`src/rtl/solver_pkg.sv`:
```
// Definitions shared by the range-sum pipeline: sum widths, the default run
// length and the accumulator's FSM states.
`timescale 1ns / 1ps
package solver_pkg;

    localparam int unsigned SUM_WIDTH           = 64;
    localparam int unsigned HALF_WIDTH          = SUM_WIDTH / 2;
    localparam int unsigned DEFAULT_ENTRY_COUNT = 468;

    typedef enum logic [1:0] {
        ACCUM = 2'd0,
        DRAIN = 2'd1,
        DONE  = 2'd2
    } acc_state_e;

endpackage

```
`src/rtl/contrib_accumulator_if.sv`:
```
// Contribution input and accumulator status bundle between the last arithmetic
// stage (master) and contrib_accumulator (slave).
`timescale 1ns / 1ps
interface contrib_accumulator_if
    import solver_pkg::*;
#(
    parameter int unsigned ENTRY_COUNT = DEFAULT_ENTRY_COUNT,
    parameter int unsigned WIDTH       = SUM_WIDTH
);

    localparam int unsigned CW = $clog2(ENTRY_COUNT + 1);

    logic             in_valid;
    logic             in_sub;
    logic [WIDTH-1:0] in_value;
    logic [WIDTH-1:0] total_sum;
    logic             done;
    logic [CW-1:0]    entry_count;
    logic             overflow;
    logic             extra_err;

    modport master (
        output in_valid,
        output in_sub,
        output in_value,
        input  total_sum,
        input  done,
        input  entry_count,
        input  overflow,
        input  extra_err
    );

    modport slave (
        input  in_valid,
        input  in_sub,
        input  in_value,
        output total_sum,
        output done,
        output entry_count,
        output overflow,
        output extra_err
    );

endinterface

```
`src/rtl/half_adder_reg.sv`:
```
// One half of the split running-total adder: acc <= acc + op + cin when enabled,
// exposing the combinational sum and carry-out of that add.
`timescale 1ns / 1ps
module half_adder_reg
    import solver_pkg::*;
#(
    parameter int unsigned H = HALF_WIDTH
) (
    input  logic         clk,
    input  logic         rst,
    input  logic         en,
    input  logic [H-1:0] op,
    input  logic         cin,
    output logic [H-1:0] acc,
    output logic [H-1:0] sum,
    output logic         cout
);

    logic [H-1:0] acc_q;

    always_comb begin
        {cout, sum} = {1'b0, acc_q} + {1'b0, op} + {{H{1'b0}}, cin};
    end

    always_ff @(posedge clk or posedge rst) begin
        if (rst) begin
            acc_q <= '0;
        end else if (en) begin
            acc_q <= sum;
        end
    end

    assign acc = acc_q;

endmodule

```
`src/rtl/contrib_accumulator.sv`:
```
// Terminal stage of the range-sum pipeline: folds signed contributions into a
// running total held in a two-stage split adder, and reports completion/misuse.
`timescale 1ns / 1ps
module contrib_accumulator
    import solver_pkg::*;
#(
    parameter int unsigned ENTRY_COUNT = DEFAULT_ENTRY_COUNT,
    parameter int unsigned WIDTH       = SUM_WIDTH
) (
    input  logic                  clk,
    input  logic                  rst,
    contrib_accumulator_if.slave  bus
);

    localparam int unsigned   H      = WIDTH / 2;
    localparam int unsigned   CW     = $clog2(ENTRY_COUNT + 1);
    localparam logic [CW-1:0] LAST   = CW'(ENTRY_COUNT);
    localparam logic [CW-1:0] PENULT = CW'(ENTRY_COUNT - 1);

    logic [WIDTH-1:0] op;
    logic             at_limit;
    logic             accept;
    logic             last_accept;

    logic [H-1:0]     lo_acc;
    logic             lo_cout;
    logic [H-1:0]     hi_acc;
    logic [H-1:0]     hi_sum;
    logic [H-1:0]     unused_lo_sum;
    logic             unused_hi_cout;

    logic [H-1:0]     hi_op_q;
    logic             hi_v_q;
    logic             carry_q;
    logic [CW-1:0]    cnt_q;
    logic [CW-1:0]    cnt_d;
    logic             ovf_q;
    logic             ovf_set;
    logic             extra_q;

    acc_state_e       state_q;
    acc_state_e       state_d;

    // The counter saturates at LAST, so "below ENTRY_COUNT" is simply "not at LAST".
    assign at_limit    = (cnt_q == LAST);
    assign accept      = bus.in_valid && !at_limit;
    assign last_accept = accept && (cnt_q == PENULT);

    // Subtraction as ~value + 1, with the +1 entering as the low-half carry-in.
    assign op = bus.in_sub ? ~bus.in_value : bus.in_value;

    half_adder_reg #(
        .H (H)
    ) u_stage_a (
        .clk  (clk),
        .rst  (rst),
        .en   (accept),
        .op   (op[H-1:0]),
        .cin  (bus.in_sub),
        .acc  (lo_acc),
        .sum  (unused_lo_sum),
        .cout (lo_cout)
    );

    half_adder_reg #(
        .H (H)
    ) u_stage_b (
        .clk  (clk),
        .rst  (rst),
        .en   (hi_v_q),
        .op   (hi_op_q),
        .cin  (carry_q),
        .acc  (hi_acc),
        .sum  (hi_sum),
        .cout (unused_hi_cout)
    );

    // Same-sign operands producing a different-sign result.
    always_comb begin
        ovf_set = hi_v_q && (hi_acc[H-1] == hi_op_q[H-1]) && (hi_sum[H-1] != hi_acc[H-1]);
    end

    always_comb begin
        cnt_d = cnt_q;
        if (accept) begin
            cnt_d = cnt_q + CW'(1);
        end
    end

    always_ff @(posedge clk or posedge rst) begin
        if (rst) begin
            hi_op_q <= '0;
            hi_v_q  <= 1'b0;
            carry_q <= 1'b0;
            cnt_q   <= '0;
            ovf_q   <= 1'b0;
            extra_q <= 1'b0;
        end else begin
            hi_v_q  <= accept;
            hi_op_q <= accept ? op[WIDTH-1:H] : '0;
            carry_q <= accept & lo_cout;
            cnt_q   <= cnt_d;
            ovf_q   <= ovf_q | ovf_set;
            extra_q <= extra_q | (bus.in_valid & at_limit);
        end
    end

    always_ff @(posedge clk or posedge rst) begin
        if (rst) begin
            state_q <= ACCUM;
        end else begin
            state_q <= state_d;
        end
    end

    always_comb begin
        state_d = state_q;
        unique case (state_q)
            ACCUM:   if (last_accept) state_d = DRAIN;
            DRAIN:   state_d = DONE;
            DONE:    state_d = DONE;
            default: state_d = ACCUM;
        endcase
    end

    always_comb begin
        bus.done = (state_q == DONE);
    end

    assign bus.total_sum   = {hi_acc, lo_acc};
    assign bus.entry_count = cnt_q;
    assign bus.overflow    = ovf_q;
    assign bus.extra_err   = extra_q;

endmodule

```
`src/flat_wrapper.sv`:
```
// flat-port wrapper written by rule: the top's interface ports become plain ports
module contrib_accumulator_flat import solver_pkg::*;
#(
    parameter int unsigned ENTRY_COUNT = DEFAULT_ENTRY_COUNT,
    parameter int unsigned WIDTH       = SUM_WIDTH
)
  (clk, rst, bus_in_valid, bus_in_sub, bus_in_value, bus_total_sum, bus_done, bus_entry_count, bus_overflow, bus_extra_err);
  contrib_accumulator_if #(.ENTRY_COUNT(ENTRY_COUNT), .WIDTH(WIDTH)) bus_i ();
  input  logic clk;
  input  logic rst;
  input wire logic [$bits(bus_i.in_valid)-1:0] bus_in_valid;
  input wire logic [$bits(bus_i.in_sub)-1:0] bus_in_sub;
  input wire logic [$bits(bus_i.in_value)-1:0] bus_in_value;
  output wire logic [$bits(bus_i.total_sum)-1:0] bus_total_sum;
  output wire logic [$bits(bus_i.done)-1:0] bus_done;
  output wire logic [$bits(bus_i.entry_count)-1:0] bus_entry_count;
  output wire logic [$bits(bus_i.overflow)-1:0] bus_overflow;
  output wire logic [$bits(bus_i.extra_err)-1:0] bus_extra_err;
  assign bus_i.in_valid = bus_in_valid;
  assign bus_i.in_sub = bus_in_sub;
  assign bus_i.in_value = bus_in_value;
  assign bus_total_sum = bus_i.total_sum;
  assign bus_done = bus_i.done;
  assign bus_entry_count = bus_i.entry_count;
  assign bus_overflow = bus_i.overflow;
  assign bus_extra_err = bus_i.extra_err;
  contrib_accumulator #(.ENTRY_COUNT(ENTRY_COUNT), .WIDTH(WIDTH)) u_core (.clk(clk), .rst(rst), .bus(bus_i));
endmodule
```
`config.mk`:
```
export PLATFORM = ihp-sg13g2
export DESIGN_NAME = contrib_accumulator_flat
export DESIGN_NICKNAME = d
export VERILOG_FILES = /design/src/rtl/solver_pkg.sv /design/src/rtl/contrib_accumulator_if.sv /design/src/rtl/half_adder_reg.sv /design/src/rtl/contrib_accumulator.sv /design/src/flat_wrapper.sv
export SDC_FILE = /design/constraint.sdc
export NUM_CORES = 1
export LEC_CHECK = 0
export BUFFER_PORTS_ARGS = -buffer_cell sg13g2_buf_2
export CAP_MARGIN = 5
export CORE_UTILIZATION = 55
export DETAILED_ROUTE_END_ITERATION = 7
export PLACE_DENSITY_LB_ADDON = 0.3
export SLEW_MARGIN = 20
export SYNTH_ARGS = -nofsm -noshare
export SYNTH_HDL_FRONTEND = slang
export SYNTH_SLANG_ARGS = --single-unit
```
`constraint.sdc`:
```
create_clock -name clk -period 3.7 [get_ports clk]
set_clock_uncertainty 0.2 [all_clocks]
set_input_delay 0.74 -clock clk [delete_from_list [all_inputs] [get_ports clk]]
set_output_delay 0.74 -clock clk [all_outputs]
set_load 0.1 [all_outputs]
```
# Word level (Yosys, flattened, before mapping)
# Cells that the tools add are included.
# op_classes
shifts	0
eq_ne	7
n_addsub	5
muxes	4
mul	0
n_bitwise	5
order_cmp	0
div_mod_pow	0
reduce_logical	7
# ops
cell	n
64-bit 2-to-1 mux	1
64-bit inverter	1
32-bit by 32-bit adder with 33-bit output	1
33-bit by 1-bit adder with 33-bit output	1
32-bit by 1-bit adder with 32-bit output	1
32-bit adder	1
32-bit 2-to-1 mux	1
9-bit == test, second input constant	2
9-bit by 1-bit adder with 9-bit output, second input constant	1
1-bit logical AND	4
2-bit one-hot mux with 2 select lines	1
1-bit bitwise AND	2
2-bit by 1-bit == test with 1-bit output, second input constant	1
2-bit == test, second input constant	1
2-bit logical NOT	1
2-bit 2-to-1 mux	1
2-bit by 1-bit != test with 1-bit output, second input constant	1
1-bit bitwise OR	2
2-bit OR reduction	1
1-bit == test	1
1-bit logical NOT	1
1-bit != test	1
# word_totals
out_inout_bits	76
wordCells	37
memories	0
mem_bits_ro	0
register_bits	111
mem_bits_rw	0
latchBits	0

# Logic depth before layout (Yosys ltp)
# Gate-level depths: netlist (run 1).
# depth
depth_word	6
ltp_mapped	18

# Hierarchy
# Synthesis (run 1) repeated with hierarchy kept, for this count alone.
# unflattened
hier_cells	1104
hier_area_um2	16332.7
# modules_own_cells
module	seq_area_each_um2	cells_per_inst	instances	area_each_um2
half_adder_reg	1567.6	434	2	5798.6
contrib_accumulator	2302.5	236	1	4735.6

# Worst setup path after synthesis (run 1)
# No wires, ideal clock.
# synth_timing
path_kind	input to register
startpoint	in bus_in_sub
endpoint	reg u_core.u_stage_a.acc_q[24] (netlist: u_core.u_stage_a.acc[24])
required_time_ns	3.376
n_path_buf	1
slack_ns	0.805
setup_time_ns	0.124
arrival_time_ns	2.571
stages	15
cell_sequence	buf_4 > xor2_1 > a221oi_1 > nand2b_1 > a221oi_1 > nor3_2 > a221oi_1 > or4_1 > nor3_1 > o21ai_1 > a21oi_1 > xnor2_1 > mux2_1 > nor2_1 > xor2_1
# synth_between
elab_chain_cells	3
# synth_lines
item	line_no	text
from (decl)	flat_wrapper.sv:12	input wire logic [$bits(bus_i.in_sub)-1:0] bus_in_sub;
64-bit 2-to-1 mux	contrib_accumulator.sv:50	assign op = bus.in_sub ? ~bus.in_value : bus.in_value;
32-bit by 32-bit adder with 33-bit output	half_adder_reg.sv:22	{cout, sum} = {1'b0, acc_q} + {1'b0, op} + {{H{1'b0}}, cin};
33-bit by 1-bit adder with 33-bit output (*)	half_adder_reg.sv:22	
to (signal assigned)	half_adder_reg.sv:29	acc_q <= sum;
to (decl)	half_adder_reg.sv:19	logic [H-1:0] acc_q;
# Mark *: on every way between the ends. The rest lies on a longest branch, timed or not.
# A chain may end at the register's enable or synchronous reset.

# Worst setup path after layout (run 1)
# layout_timing
startpoint	in bus_in_sub
endpoint	reg u_core.u_stage_a.acc_q[30] (netlist: u_core.u_stage_a.acc[30])
# The elaborated chain is that of the path after synthesis.

==> impl_metrics.csv, run 1 <==
group,metric,value,unit
critical_path,worst_setup_path_startpoint,"bus_in_sub",
routing,final_antenna_net_count,0,
floorplan,tap_cells,0,
pwr,vdd_drop_max,0.00698,V
critical_path,critPathMaxStageDelay,0.27,ns
logic_synthesis,synth_cell_type_count,34,
logic_synthesis,syn_inst,1214,
critical_path,capturing_element_type_of_the_critical_path,"flip-flop",
floorplan,chip_width,207,um
routing,postRouteWirelength,30.6,mm
critical_path,critical_setup_path_class,"in -> reg",
finish,sequential_cell_area,5440,um^2
outcome,violations,"max-fanout violations",
timing,timing.final.crit_share,85.0,%
clocking,cts_root_buf,"sg13g2_buf_8",
floorplan,die-area,42900,um^2
finish,syn_to_final_growth,10.9,%
clocking,tritoncts,"done",
critical_path,crit_path_top_delay_cell,"sg13g2_a221oi_1",
pwr,static-leakage-power,0.797,uW
critical_path,timing.critical_path.cells,"buf_2, buf_1, buf_1, xor2_1, nand2_1, a221oi_1, nor3_2, and2_1, a221oi_1, nor4_2, nor3_1, o21ai_1, a221oi_1, o21ai_1, a21oi_1, xor2_1",
placement,place_hpwl,24.6,mm
routing,detail_route.wirelength.metal2,17.0,mm
floorplan,initial_util,55.8,%
global_route,globalRoute.totalOverflow,0,
global_route,antenna_found_initial,0,
routing,drt_pass1_iterations,5,
placement,place_worst_setup_slack,0.270,ns
timing,grt_setup_unrepaired,"false",
global_route,first_global_vias,7786,
routing,route.metal3.wl,12.8,mm
timing,setup_tns_final,0,ns
routing,num_vias,8064,
logic_synthesis,ys_dominant_reg_cell,"sg13g2_dfrbpq_1",
logic_synthesis,syn_avg_cell_area,13.4,um^2
clocking,cts.clk_slew.worst_paths,0.03,ns
timing,worst_slew_pin_slew,0.451,ns
clocking,clock_path_buffers,2,
critical_path,r2r-start,"u_core.carry_q",
floorplan,floorplan.rows,45,
routing,top_signal_layer_used,"Metal4",
critical_path,cp_data_arrival_time,3.10,ns
critical_path,crit_path_frequent_cell,"sg13g2_a221oi_1",
flow_run,drv.max_cap_violation_count,0,
timing,setup_viol,0,
timing,min_period,3.14,ns
routing,wl_metal4,786,um
routing,drt_drc_violations_left,0,
finish,multi_input_comb_area,9760,um^2
global_route,grt_start_max_net_pins,17,
timing,relSlewSlack,82.0,%
placement,place.gp.congestion,0.494,
clocking,worstSkewPairLatency,0.31,ns
finish,fillers,1582,
clocking,cts_num_sinks,111,
critical_path,timing.critical_path.max_delay_family,"compound AO/OA/AOI/OAI gates",
placement,placement.io_buffers,143,
critical_path,endpoint_required_time_on_the_critical_path,3.66,ns
finish,layout_cell_share_with_drive_strength_beyond_1,12.6,%
timing,fanout_violations,1,
routing,route.detailed.vias_per_inst,5.99,
clocking,cts.repair_timing.setup_buffer_count,0,
clocking,htreeDepth,4,
hold_path,hold_path_startpoint,"u_core.state_q[1]",
floorplan,pin_count,144,
timing,maxClockFrequency,318,MHz
finish,antenna_cells_inserted,0,
timing,hold_viol_final,0,
pwr,p_per_area,397,nW/um^2
logic_synthesis,synthesis.nets,1282,
routing,drtIter0Drc,484,
timing,layout_setup_ws,0.557,ns
clocking,cts.hold.buffers_added,0,
clocking,cts_inserted_buffers,17,
logic_synthesis,yosys_register_bits,111,
logic_synthesis,synth_area,16300,um^2
finish,layout_common_cells,"sg13g2_xnor2_1 (155), sg13g2_buf_2 (144), sg13g2_nand2_1 (140)",
logic_synthesis,yosys_warnings,1,
critical_path,cp_num_buf_inv,3,
critical_path,timing.critical_path.fanout_max,8,
finish,fin_nets,1415,
global_route,grt_util_all_layers,9.44,%
finish,final_common_cell,"sg13g2_xnor2_1",
hold_path,min_path_type,"reg -> reg",
global_route,grt_pass1_wl,48.7,mm
floorplan,coreArea,29200,um^2
clocking,cts.repair.resized,0,
outcome,status,"finished, violations left",
logic_synthesis,yosysSeqAreaShare,33.4,%
floorplan,dieHeight,207,um
critical_path,worstSetupStartpointType,"primary input",
routing,wl_per_cell,22.7,um
timing,maxSlewViolCount,0,
## path summary, 6_finish.rpt
check	end	slack, ns	cells after the start
setup / recovery	u_core.u_stage_a.acc[30]	0.56	16
hold / removal	u_core.state_q[1]	0.08	1
setup reg to reg	u_core.u_stage_b.acc[31]	0.89	15
hold reg to reg	u_core.state_q[1]	0.08	1
max in group asynchronous	u_core.u_stage_a.acc[22]	1.96	5
min in group asynchronous	u_core.u_stage_b.acc[25]	0.59	2
## power breakdown
| part | switching (uW) | internal [uW] |
|---|---|---|
| Combinational | 2470 | 1120 |
| Clock | 343 | 649 |
| Sequential | 383 | 2220 |
| Total | 3190 | 3990 |
## per-stage QoR
step	total power [uW]	cell area [um^2]	utilization (%)	hold slack, ns	instances
floorplan	5540	16300	-	0.0565	1214
global placement	6150	17300	59.2	0.0681	1328
detailed placement	6200	17300	59.2	0.0743	1328
CTS	7210	18100	61.8	0.0827	1346
global route	7570	18100	61.8	0.0933	1346
finish	7180	18100	61.8	0.0833	1346
## Yosys cell counts, types with 19 or more instances
master	n	share of area (%)
sg13g2_a21o_1	19	1.5
sg13g2_a21oi_1	75	4.2
sg13g2_a221oi_1	25	2.2
sg13g2_and2_1	30	1.7
sg13g2_buf_1	74	3.3
sg13g2_dfrbpq_1	111	33
sg13g2_inv_1	59	2.0
sg13g2_nand2_1	140	6.2
sg13g2_nand2b_1	24	1.3
sg13g2_nand3_1	39	2.2
sg13g2_nor2_1	130	5.8
sg13g2_nor2b_1	21	1.2
sg13g2_nor3_1	40	2.2
sg13g2_o21ai_1	92	5.1
sg13g2_or2_1	19	1.1
sg13g2_xnor2_1	155	14
sg13g2_xor2_1	57	5.1
## flip-flops by register name, indices dropped and copies added (netlist names)
name                    cells
u_core.bus.overflow         1
u_core.u_stage_a.acc       32
u_core.u_stage_b.acc       32
u_core.hi_v_q               1
u_core.hi_op_q             32
u_core.bus.extra_err        1
u_core.carry_q              1
u_core.state_q              2
u_core.bus.entry_count      9
## cell type report
type                            instances  area share (%)
Clock buffer                           17            4.15
Sequential cell                       111            30.1
Clock inverter                          1          0.0301
Timing Repair Buffer                  211            9.92
Inverter                               59            1.78
Multi-Input combinational cell        947            54.0
## layer usage
metal | global-route usage, % | vias to the layer above
Metal5 | 0 | -
Metal4 | 0.0725 | 0
Metal3 | 14.1 | 150
Metal2 | 24.7 | 3571
Metal1 | - | 4343
## logic make-up (layout without fill, tap and decap cells)
| logic type | Yosys count | after routing | synth area share (%) |
|---|---|---|---|
| xor gates and xnor gates | 212 | 212 | 18.9 |
| and+or+nand+nor | 498 | 498 | 25.8 |
| AOI/OAI and AO/OA | 229 | 229 | 14.3 |
| buffers and inverters | 156 | 288 | 6.75 |
| DFF | 111 | 111 | 33.4 |
| muxes | 8 | 8 | 0.891 |
Note: power is estimated with default switching activity, not from simulation.
==> inputs of run 2 (changes only) <==
==> constraint.sdc (replaced) <==
create_clock -name clk -period 2.9 [get_ports clk]
set_clock_uncertainty 0.2 [all_clocks]
set_input_delay 0.58 -clock clk [delete_from_list [all_inputs] [get_ports clk]]
set_output_delay 0.58 -clock clk [all_outputs]
set_load 0.1 [all_outputs]
==> run 2 against run 1 <==
Effect of this change: the flow still finishes with violations (max-fanout violations); register-to-register slack got worse by 0.76 ns; critical path depth rose by 1; global-route usage rose by 0.82 points; power rose by 31%; die area unchanged; non-clock buffer count up 89; largest cell class unchanged; highest routed layer is now Metal5.
==> impl_metrics.csv, run 2 (synthesized netlist as in run 1, its figures left out) <==
group,metric,value,unit
timing,min_period,2.78,ns
finish,antenna_cells_inserted,0,
timing,relSlewSlack,85.7,%
pwr,vdd_drop_max,0.00729,V
placement,place_worst_setup_slack,-0.189,ns
routing,drt_pass1_iterations,5,
clocking,tritoncts,"done",
routing,route.detailed.vias_per_inst,5.92,
finish,finalInstanceArea,18900,um^2
timing,maxSlewViolCount,0,
global_route,grt_util_all_layers,10.3,%
timing,layout_setup_ws,0.122,ns
timing,worst_slew_pin_slew,0.358,ns
critical_path,capturing_element_type_of_the_critical_path,"flip-flop",
floorplan,floorplan.rows,45,
routing,wl_per_cell,23.1,um
pwr,seq_power_share,35.7,%
clocking,cts_num_sinks,111,
finish,multi_input_comb_area,9790,um^2
flow_run,drv.max_cap_violation_count,0,
finish,sequential_cell_area,5440,um^2
pwr,p_switching,4180,uW
routing,final_antenna_net_count,0,
clocking,worstSkewPairLatency,0.30,ns
placement,place_hpwl,26.4,mm
global_route,grt_start_max_net_pins,17,
timing,maxClockFrequency,360,MHz
floorplan,chip_width,207,um
clocking,cts_root_buf,"sg13g2_buf_8",
global_route,globalRoute.totalOverflow,0,
routing,drt_drc_violations_left,0,
clocking,cts.clk_slew.worst_paths,0.03,ns
timing,fanout_violations,1,
hold_path,min_path_type,"reg -> reg",
timing,timing.final.crit_share,95.8,%
floorplan,pin_count,144,
global_route,first_global_vias,8409,
finish,syn_to_final_growth,15.9,%
placement,place.gp.congestion,0.484,
pwr,internal_power_component,5200,uW
finish,fin_nets,1504,
critical_path,critical_setup_path_class,"in -> reg",
timing,setup_viol,0,
critical_path,cp_data_arrival_time,2.75,ns
floorplan,tap_cells,0,
floorplan,die-area,42900,um^2
finish,fillers,1531,
routing,wl_metal4,1.17,mm
floorplan,dieHeight,207,um
pwr,power_frac_clock,13.5,%
floorplan,initial_util,55.8,%
global_route,grt_pass1_wl,52.6,mm
routing,drtIter0Drc,470,
routing,top_signal_layer_used,"Metal5",
placement,placement.io_buffers,143,
finish,final_common_cell,"sg13g2_buf_2",
critical_path,worstSetupStartpointType,"primary input",
pwr,power.share.combinational,50.8,%
global_route,antenna_found_initial,0,
clocking,htreeDepth,4,
finish,layout_common_cells,"sg13g2_buf_2 (156), sg13g2_xnor2_1 (155), sg13g2_nand2_1 (140)",
floorplan,coreArea,29200,um^2
routing,route.metal3.wl,13.3,mm
routing,num_vias,8502,
pwr,p_per_area,497,nW/um^2
timing,hold_viol_final,0,
clocking,cts_inserted_buffers,17,
pwr,switching_share,44.5,%
finish,biggestRegsByFlops,"u_core.hi_op_q (32), u_core.u_stage_a.acc (32), u_core.u_stage_b.acc (32)",
critical_path,endpoint_required_time_on_the_critical_path,2.87,ns
clocking,clock_path_buffers,2,
placement,placed_area,18000,um^2
pwr,static-leakage-power,0.757,uW
finish,layout_cell_share_with_drive_strength_beyond_1,13.7,%
clocking,cts.hold.buffers_added,0,
routing,detail_route.wirelength.metal2,18.6,mm
critical_path,timing.critical_path.fanout_max,8,
outcome,violations,"max-fanout violations",
timing,setup_tns_final,0,ns
outcome,status,"finished, violations left",
routing,postRouteWirelength,33.1,mm
## run 2: final timing paths
path / from / to / slack, ns / cells past startpoint
worst max-delay path: bus_in_sub / u_core.u_stage_a.acc[30] / 0.12 / 17
worst min-delay path: u_core.state_q[1] / u_core.state_q[1] / 0.09 / 1
worst max register to register: u_core.carry_q / u_core.u_stage_b.acc[31] / 0.13 / 16
worst min register to register: u_core.state_q[1] / u_core.state_q[1] / 0.09 / 1
max in group asynchronous: rst / u_core.u_stage_a.acc[17] / 1.36 / 5
min in group asynchronous: rst / u_core.hi_op_q[24] / 0.42 / 2
## run 2: cell type report
type / instances / area share, %
multi-input combinational: 947 / 51.8
sequential: 111 / 28.8
timing repair buffer: 300 / 13.7
clock buffer: 17 / 3.97
inverter: 59 / 1.71
clock inverter: 1 / 0.0288
## run 2: layer usage
layer   vias to the layer above  track usage [%]
Metal1                     4525                -
Metal2                     3777             27.2
Metal3                      190             14.9
Metal4                       10            0.238
Metal5                        -                0
## run 2: critical path, stage by stage
cell and delay [ns]:
sg13g2_buf_4 0.10, sg13g2_buf_8 0.10, sg13g2_buf_8 0.07, sg13g2_nor2b_1 0.03
sg13g2_a221oi_1 0.14, sg13g2_nand2b_2 0.15, sg13g2_a221oi_1 0.11, sg13g2_nor3_2 0.15
sg13g2_a221oi_1 0.12, sg13g2_or4_1 0.25, sg13g2_nor4_2 0.22, sg13g2_nor3_1 0.09
sg13g2_o21ai_1 0.12, sg13g2_a221oi_1 0.15, sg13g2_or3_1 0.16, sg13g2_a21oi_1 0.09
sg13g2_xor2_1 0.11
## run 2: power by group through the flow
stage	registers, uW	clock network (uW)	logic [uW]
2_1_floorplan	4780	0	2280
3_3_place_gp	3340	0	4650
3_5_place_dp	3360	0	4720
4_1_cts	3350	1290	4750
5_1_grt	3420	1340	5120
6_report	3350	1270	4760
## run 2: per-stage QoR
step	utilization, %	power [uW]	hold WS (ns)	std cells
2_1_floorplan	-	7070	0.0565	1214
3_3_place_gp	61.6	7990	0.0679	1412
3_5_place_dp	61.6	8080	0.0753	1412
4_1_cts	64.2	9390	0.0804	1430
5_1_grt	64.6	9880	0.0927	1435
6_report	64.6	9380	0.0863	1435
## run 2: timing repair
| action | in CTS | in global routing |
|---|---|---|
| endpoints found under the hold margin | 0 | 0 |
| resized for setup | 0 | 13 |
| endpoints found under the setup margin | 0 | 14 |
| setup buffers | 0 | 5 |
==> inputs of run 3 (changes only) <==
--- a/config.mk
+++ b/config.mk
@@ -10,6 +10,7 @@
 export CORE_UTILIZATION = 55
 export DETAILED_ROUTE_END_ITERATION = 7
 export PLACE_DENSITY_LB_ADDON = 0.3
+export SETUP_SLACK_MARGIN = 0.4
 export SLEW_MARGIN = 20
 export SYNTH_ARGS = -nofsm -noshare
 export SYNTH_HDL_FRONTEND = slang
==> run 3 against run 2 <==
Effect of this change: the flow finishes with violations (max-fanout violations, negative setup slack); sequential share of layout area shrank 2.6 points; sequential power is essentially flat; register-to-register slack lost 0.31 ns; core utilization grew 6.8 points; non-clock buffer count grew 167; maximum frequency shrank 9.7%.
==> impl_metrics.csv, run 3 (synthesized netlist as in run 1, its figures left out) <==
group,metric,value,unit
finish,antenna_cells_inserted,0,
routing,drtIter0Drc,731,
floorplan,chip_width,207,um
clocking,clock_path_buffers,2,
hold_path,hold_path_end,"u_core.state_q[1]",
clocking,htreeDepth,4,
critical_path,timing.critical_path.fanout_max,4,
pwr,p_per_area,483,nW/um^2
hold_path,min_path_type,"reg -> reg",
timing,hold_viol_final,0,
global_route,grt_pass1_wl,55.6,mm
timing,maxSlewViolCount,0,
critical_path,cp_num_buf_inv,29,
critical_path,critPathMaxStageDelay,0.19,ns
routing,final_antenna_net_count,0,
critical_path,r2r-start,"u_core.hi_op_q[0]",
clocking,tritoncts,"done",
finish,fin_nets,1671,
critical_path,crit_path_top_delay_cell,"sg13g2_dfrbpq_2",
floorplan,tap_cells,0,
finish,biggestRegsByFlops,"u_core.hi_op_q (32), u_core.u_stage_a.acc (32), u_core.u_stage_b.acc (32)",
critical_path,crit_path_frequent_cell,"sg13g2_buf_1",
routing,wl_per_cell,23.1,um
global_route,antenna_found_initial,0,
clocking,cts_root_buf,"sg13g2_buf_8",
timing,layout_setup_ws,-0.175,ns
critical_path,rr_endpoint,"u_core.u_stage_b.acc[1]",
finish,syn_to_final_growth,28.1,%
finish,layout_common_cells,"sg13g2_buf_1 (261), sg13g2_buf_2 (198), sg13g2_xnor2_1 (155)",
critical_path,cp_data_arrival_time,3.06,ns
floorplan,pin_count,144,
timing,grt_setup_unrepaired,"true",
critical_path,critical_setup_path_class,"reg -> reg",
global_route,globalRoute.totalOverflow,0,
clocking,cts_inserted_buffers,17,
timing,min_period,3.08,ns
outcome,violations,"max-fanout violations, negative setup slack",
floorplan,floorplan.rows,45,
clocking,worstSkewPairLatency,0.31,ns
global_route,first_global_vias,8896,
flow_run,drv.max_cap_violation_count,0,
critical_path,worstSetupStartpointType,"flip-flop",
clocking,cts_num_sinks,111,
pwr,static-leakage-power,0.679,uW
global_route,grt_start_max_net_pins,17,
placement,place.gp.congestion,0.495,
critical_path,ff2ff_setup_slack,-0.18,ns
placement,placed_area,18100,um^2
timing,relSlewSlack,89.4,%
finish,layout_cell_share_with_drive_strength_beyond_1,20.4,%
timing,timing.final.crit_share,106,%
placement,place_worst_setup_slack,-0.206,ns
floorplan,die-area,42900,um^2
placement,place_hpwl,25.9,mm
timing,timing.hold.ws,0.0846,ns
finish,final_common_cell,"sg13g2_buf_1",
finish,finalInstanceArea,20900,um^2
floorplan,coreArea,29200,um^2
routing,num_vias,9567,
pwr,vdd_drop_max,0.0102,V
timing,setup_viol,3,
clocking,cts.hold.buffers_added,0,
floorplan,initial_util,55.8,%
critical_path,capturing_element_type_of_the_critical_path,"flip-flop",
routing,drt_drc_violations_left,0,
hold_path,hold_path_startpoint,"u_core.state_q[1]",
hold_path,min_path_cells,1,
critical_path,timing.critical_path.max_delay_family,"buffers and inverters",
timing,maxClockFrequency,325,MHz
critical_path,endpoint_required_time_on_the_critical_path,2.89,ns
routing,postRouteWirelength,37.3,mm
routing,drt_pass1_iterations,5,
clocking,cts.clk_slew.worst_paths,0.03,ns
timing,worst_slew_pin_slew,0.265,ns
outcome,status,"finished, violations left",
floorplan,dieHeight,207,um
global_route,grt_util_all_layers,10.8,%
timing,fanout_violations,1,
placement,placement.io_buffers,143,
routing,route.detailed.vias_per_inst,5.92,
critical_path,worst_r2r_path_depth,34,
## run 3: cell count changes in the layout (fill, tap and decap cells not counted), sizes merged
cell,before,now
buf,317,497
## run 3: repair_timing
item,CTS,global route
resized for setup,37,112
setup endpoints to repair,26,47
setup buffers,120,37
pin swaps,41,63
## run 3: metal layers
metal | track usage, % | vias to the layer above | wire length (um)
Metal5 | 0 | - | 14
Metal4 | 0.569 | 5 | 2310
Metal1 | - | 4892 | -
Metal3 | 15.6 | 397 | 14700
Metal2 | 28.7 | 4273 | 20300
## run 3: cell type report
class / count / area [um^2]
Timing Repair Buffer: 467 / 4150
Clock inverter: 1 / 5.44
Sequential cell: 111 / 5460
Clock buffer: 30 / 844
Multi-Input combinational cell: 947 / 10100
Inverter: 59 / 337
Fill cell: 1344 / 8350
## run 3: through the flow
| stage | TNS [ns] | total power [uW] | util (%) | instances |
|---|---|---|---|---|
| 6_report | -0.187 | 10100 | 71.4 | 1615 |
| 5_1_grt | -2.49 | 10600 | 71.4 | 1615 |
| 4_1_cts | 0 | 9700 | 68.6 | 1578 |
| 3_5_place_dp | -1.33 | 8100 | 62.0 | 1427 |
| 3_3_place_gp | -0.632 | 8010 | 62.0 | 1427 |
| 2_1_floorplan | 0 | 7090 | - | 1214 |
## run 3: how the worst max path moves through the flow
stage                            from                        to  slack (ns)  depth (start not counted)
detailed placement         bus_in_sub  u_core.u_stage_a.acc[31]       -0.21                         18
CTS                        bus_in_sub  u_core.u_stage_a.acc[30]        0.22                         17
floorplan             bus_in_value[2]  u_core.u_stage_a.acc[30]        0.18                         16
global placement           bus_in_sub  u_core.u_stage_a.acc[30]       -0.15                         17
global route        u_core.hi_op_q[0]   u_core.u_stage_b.acc[1]       -0.35                         34
finish              u_core.hi_op_q[0]   u_core.u_stage_b.acc[1]       -0.18                         34
## run 3: where the power goes
group | switching [uW] | total (uW) | internal (uW)
registers | 514 | 3370 | 2850
logic | 3470 | 5370 | 1900
clock network | 474 | 1350 | 878
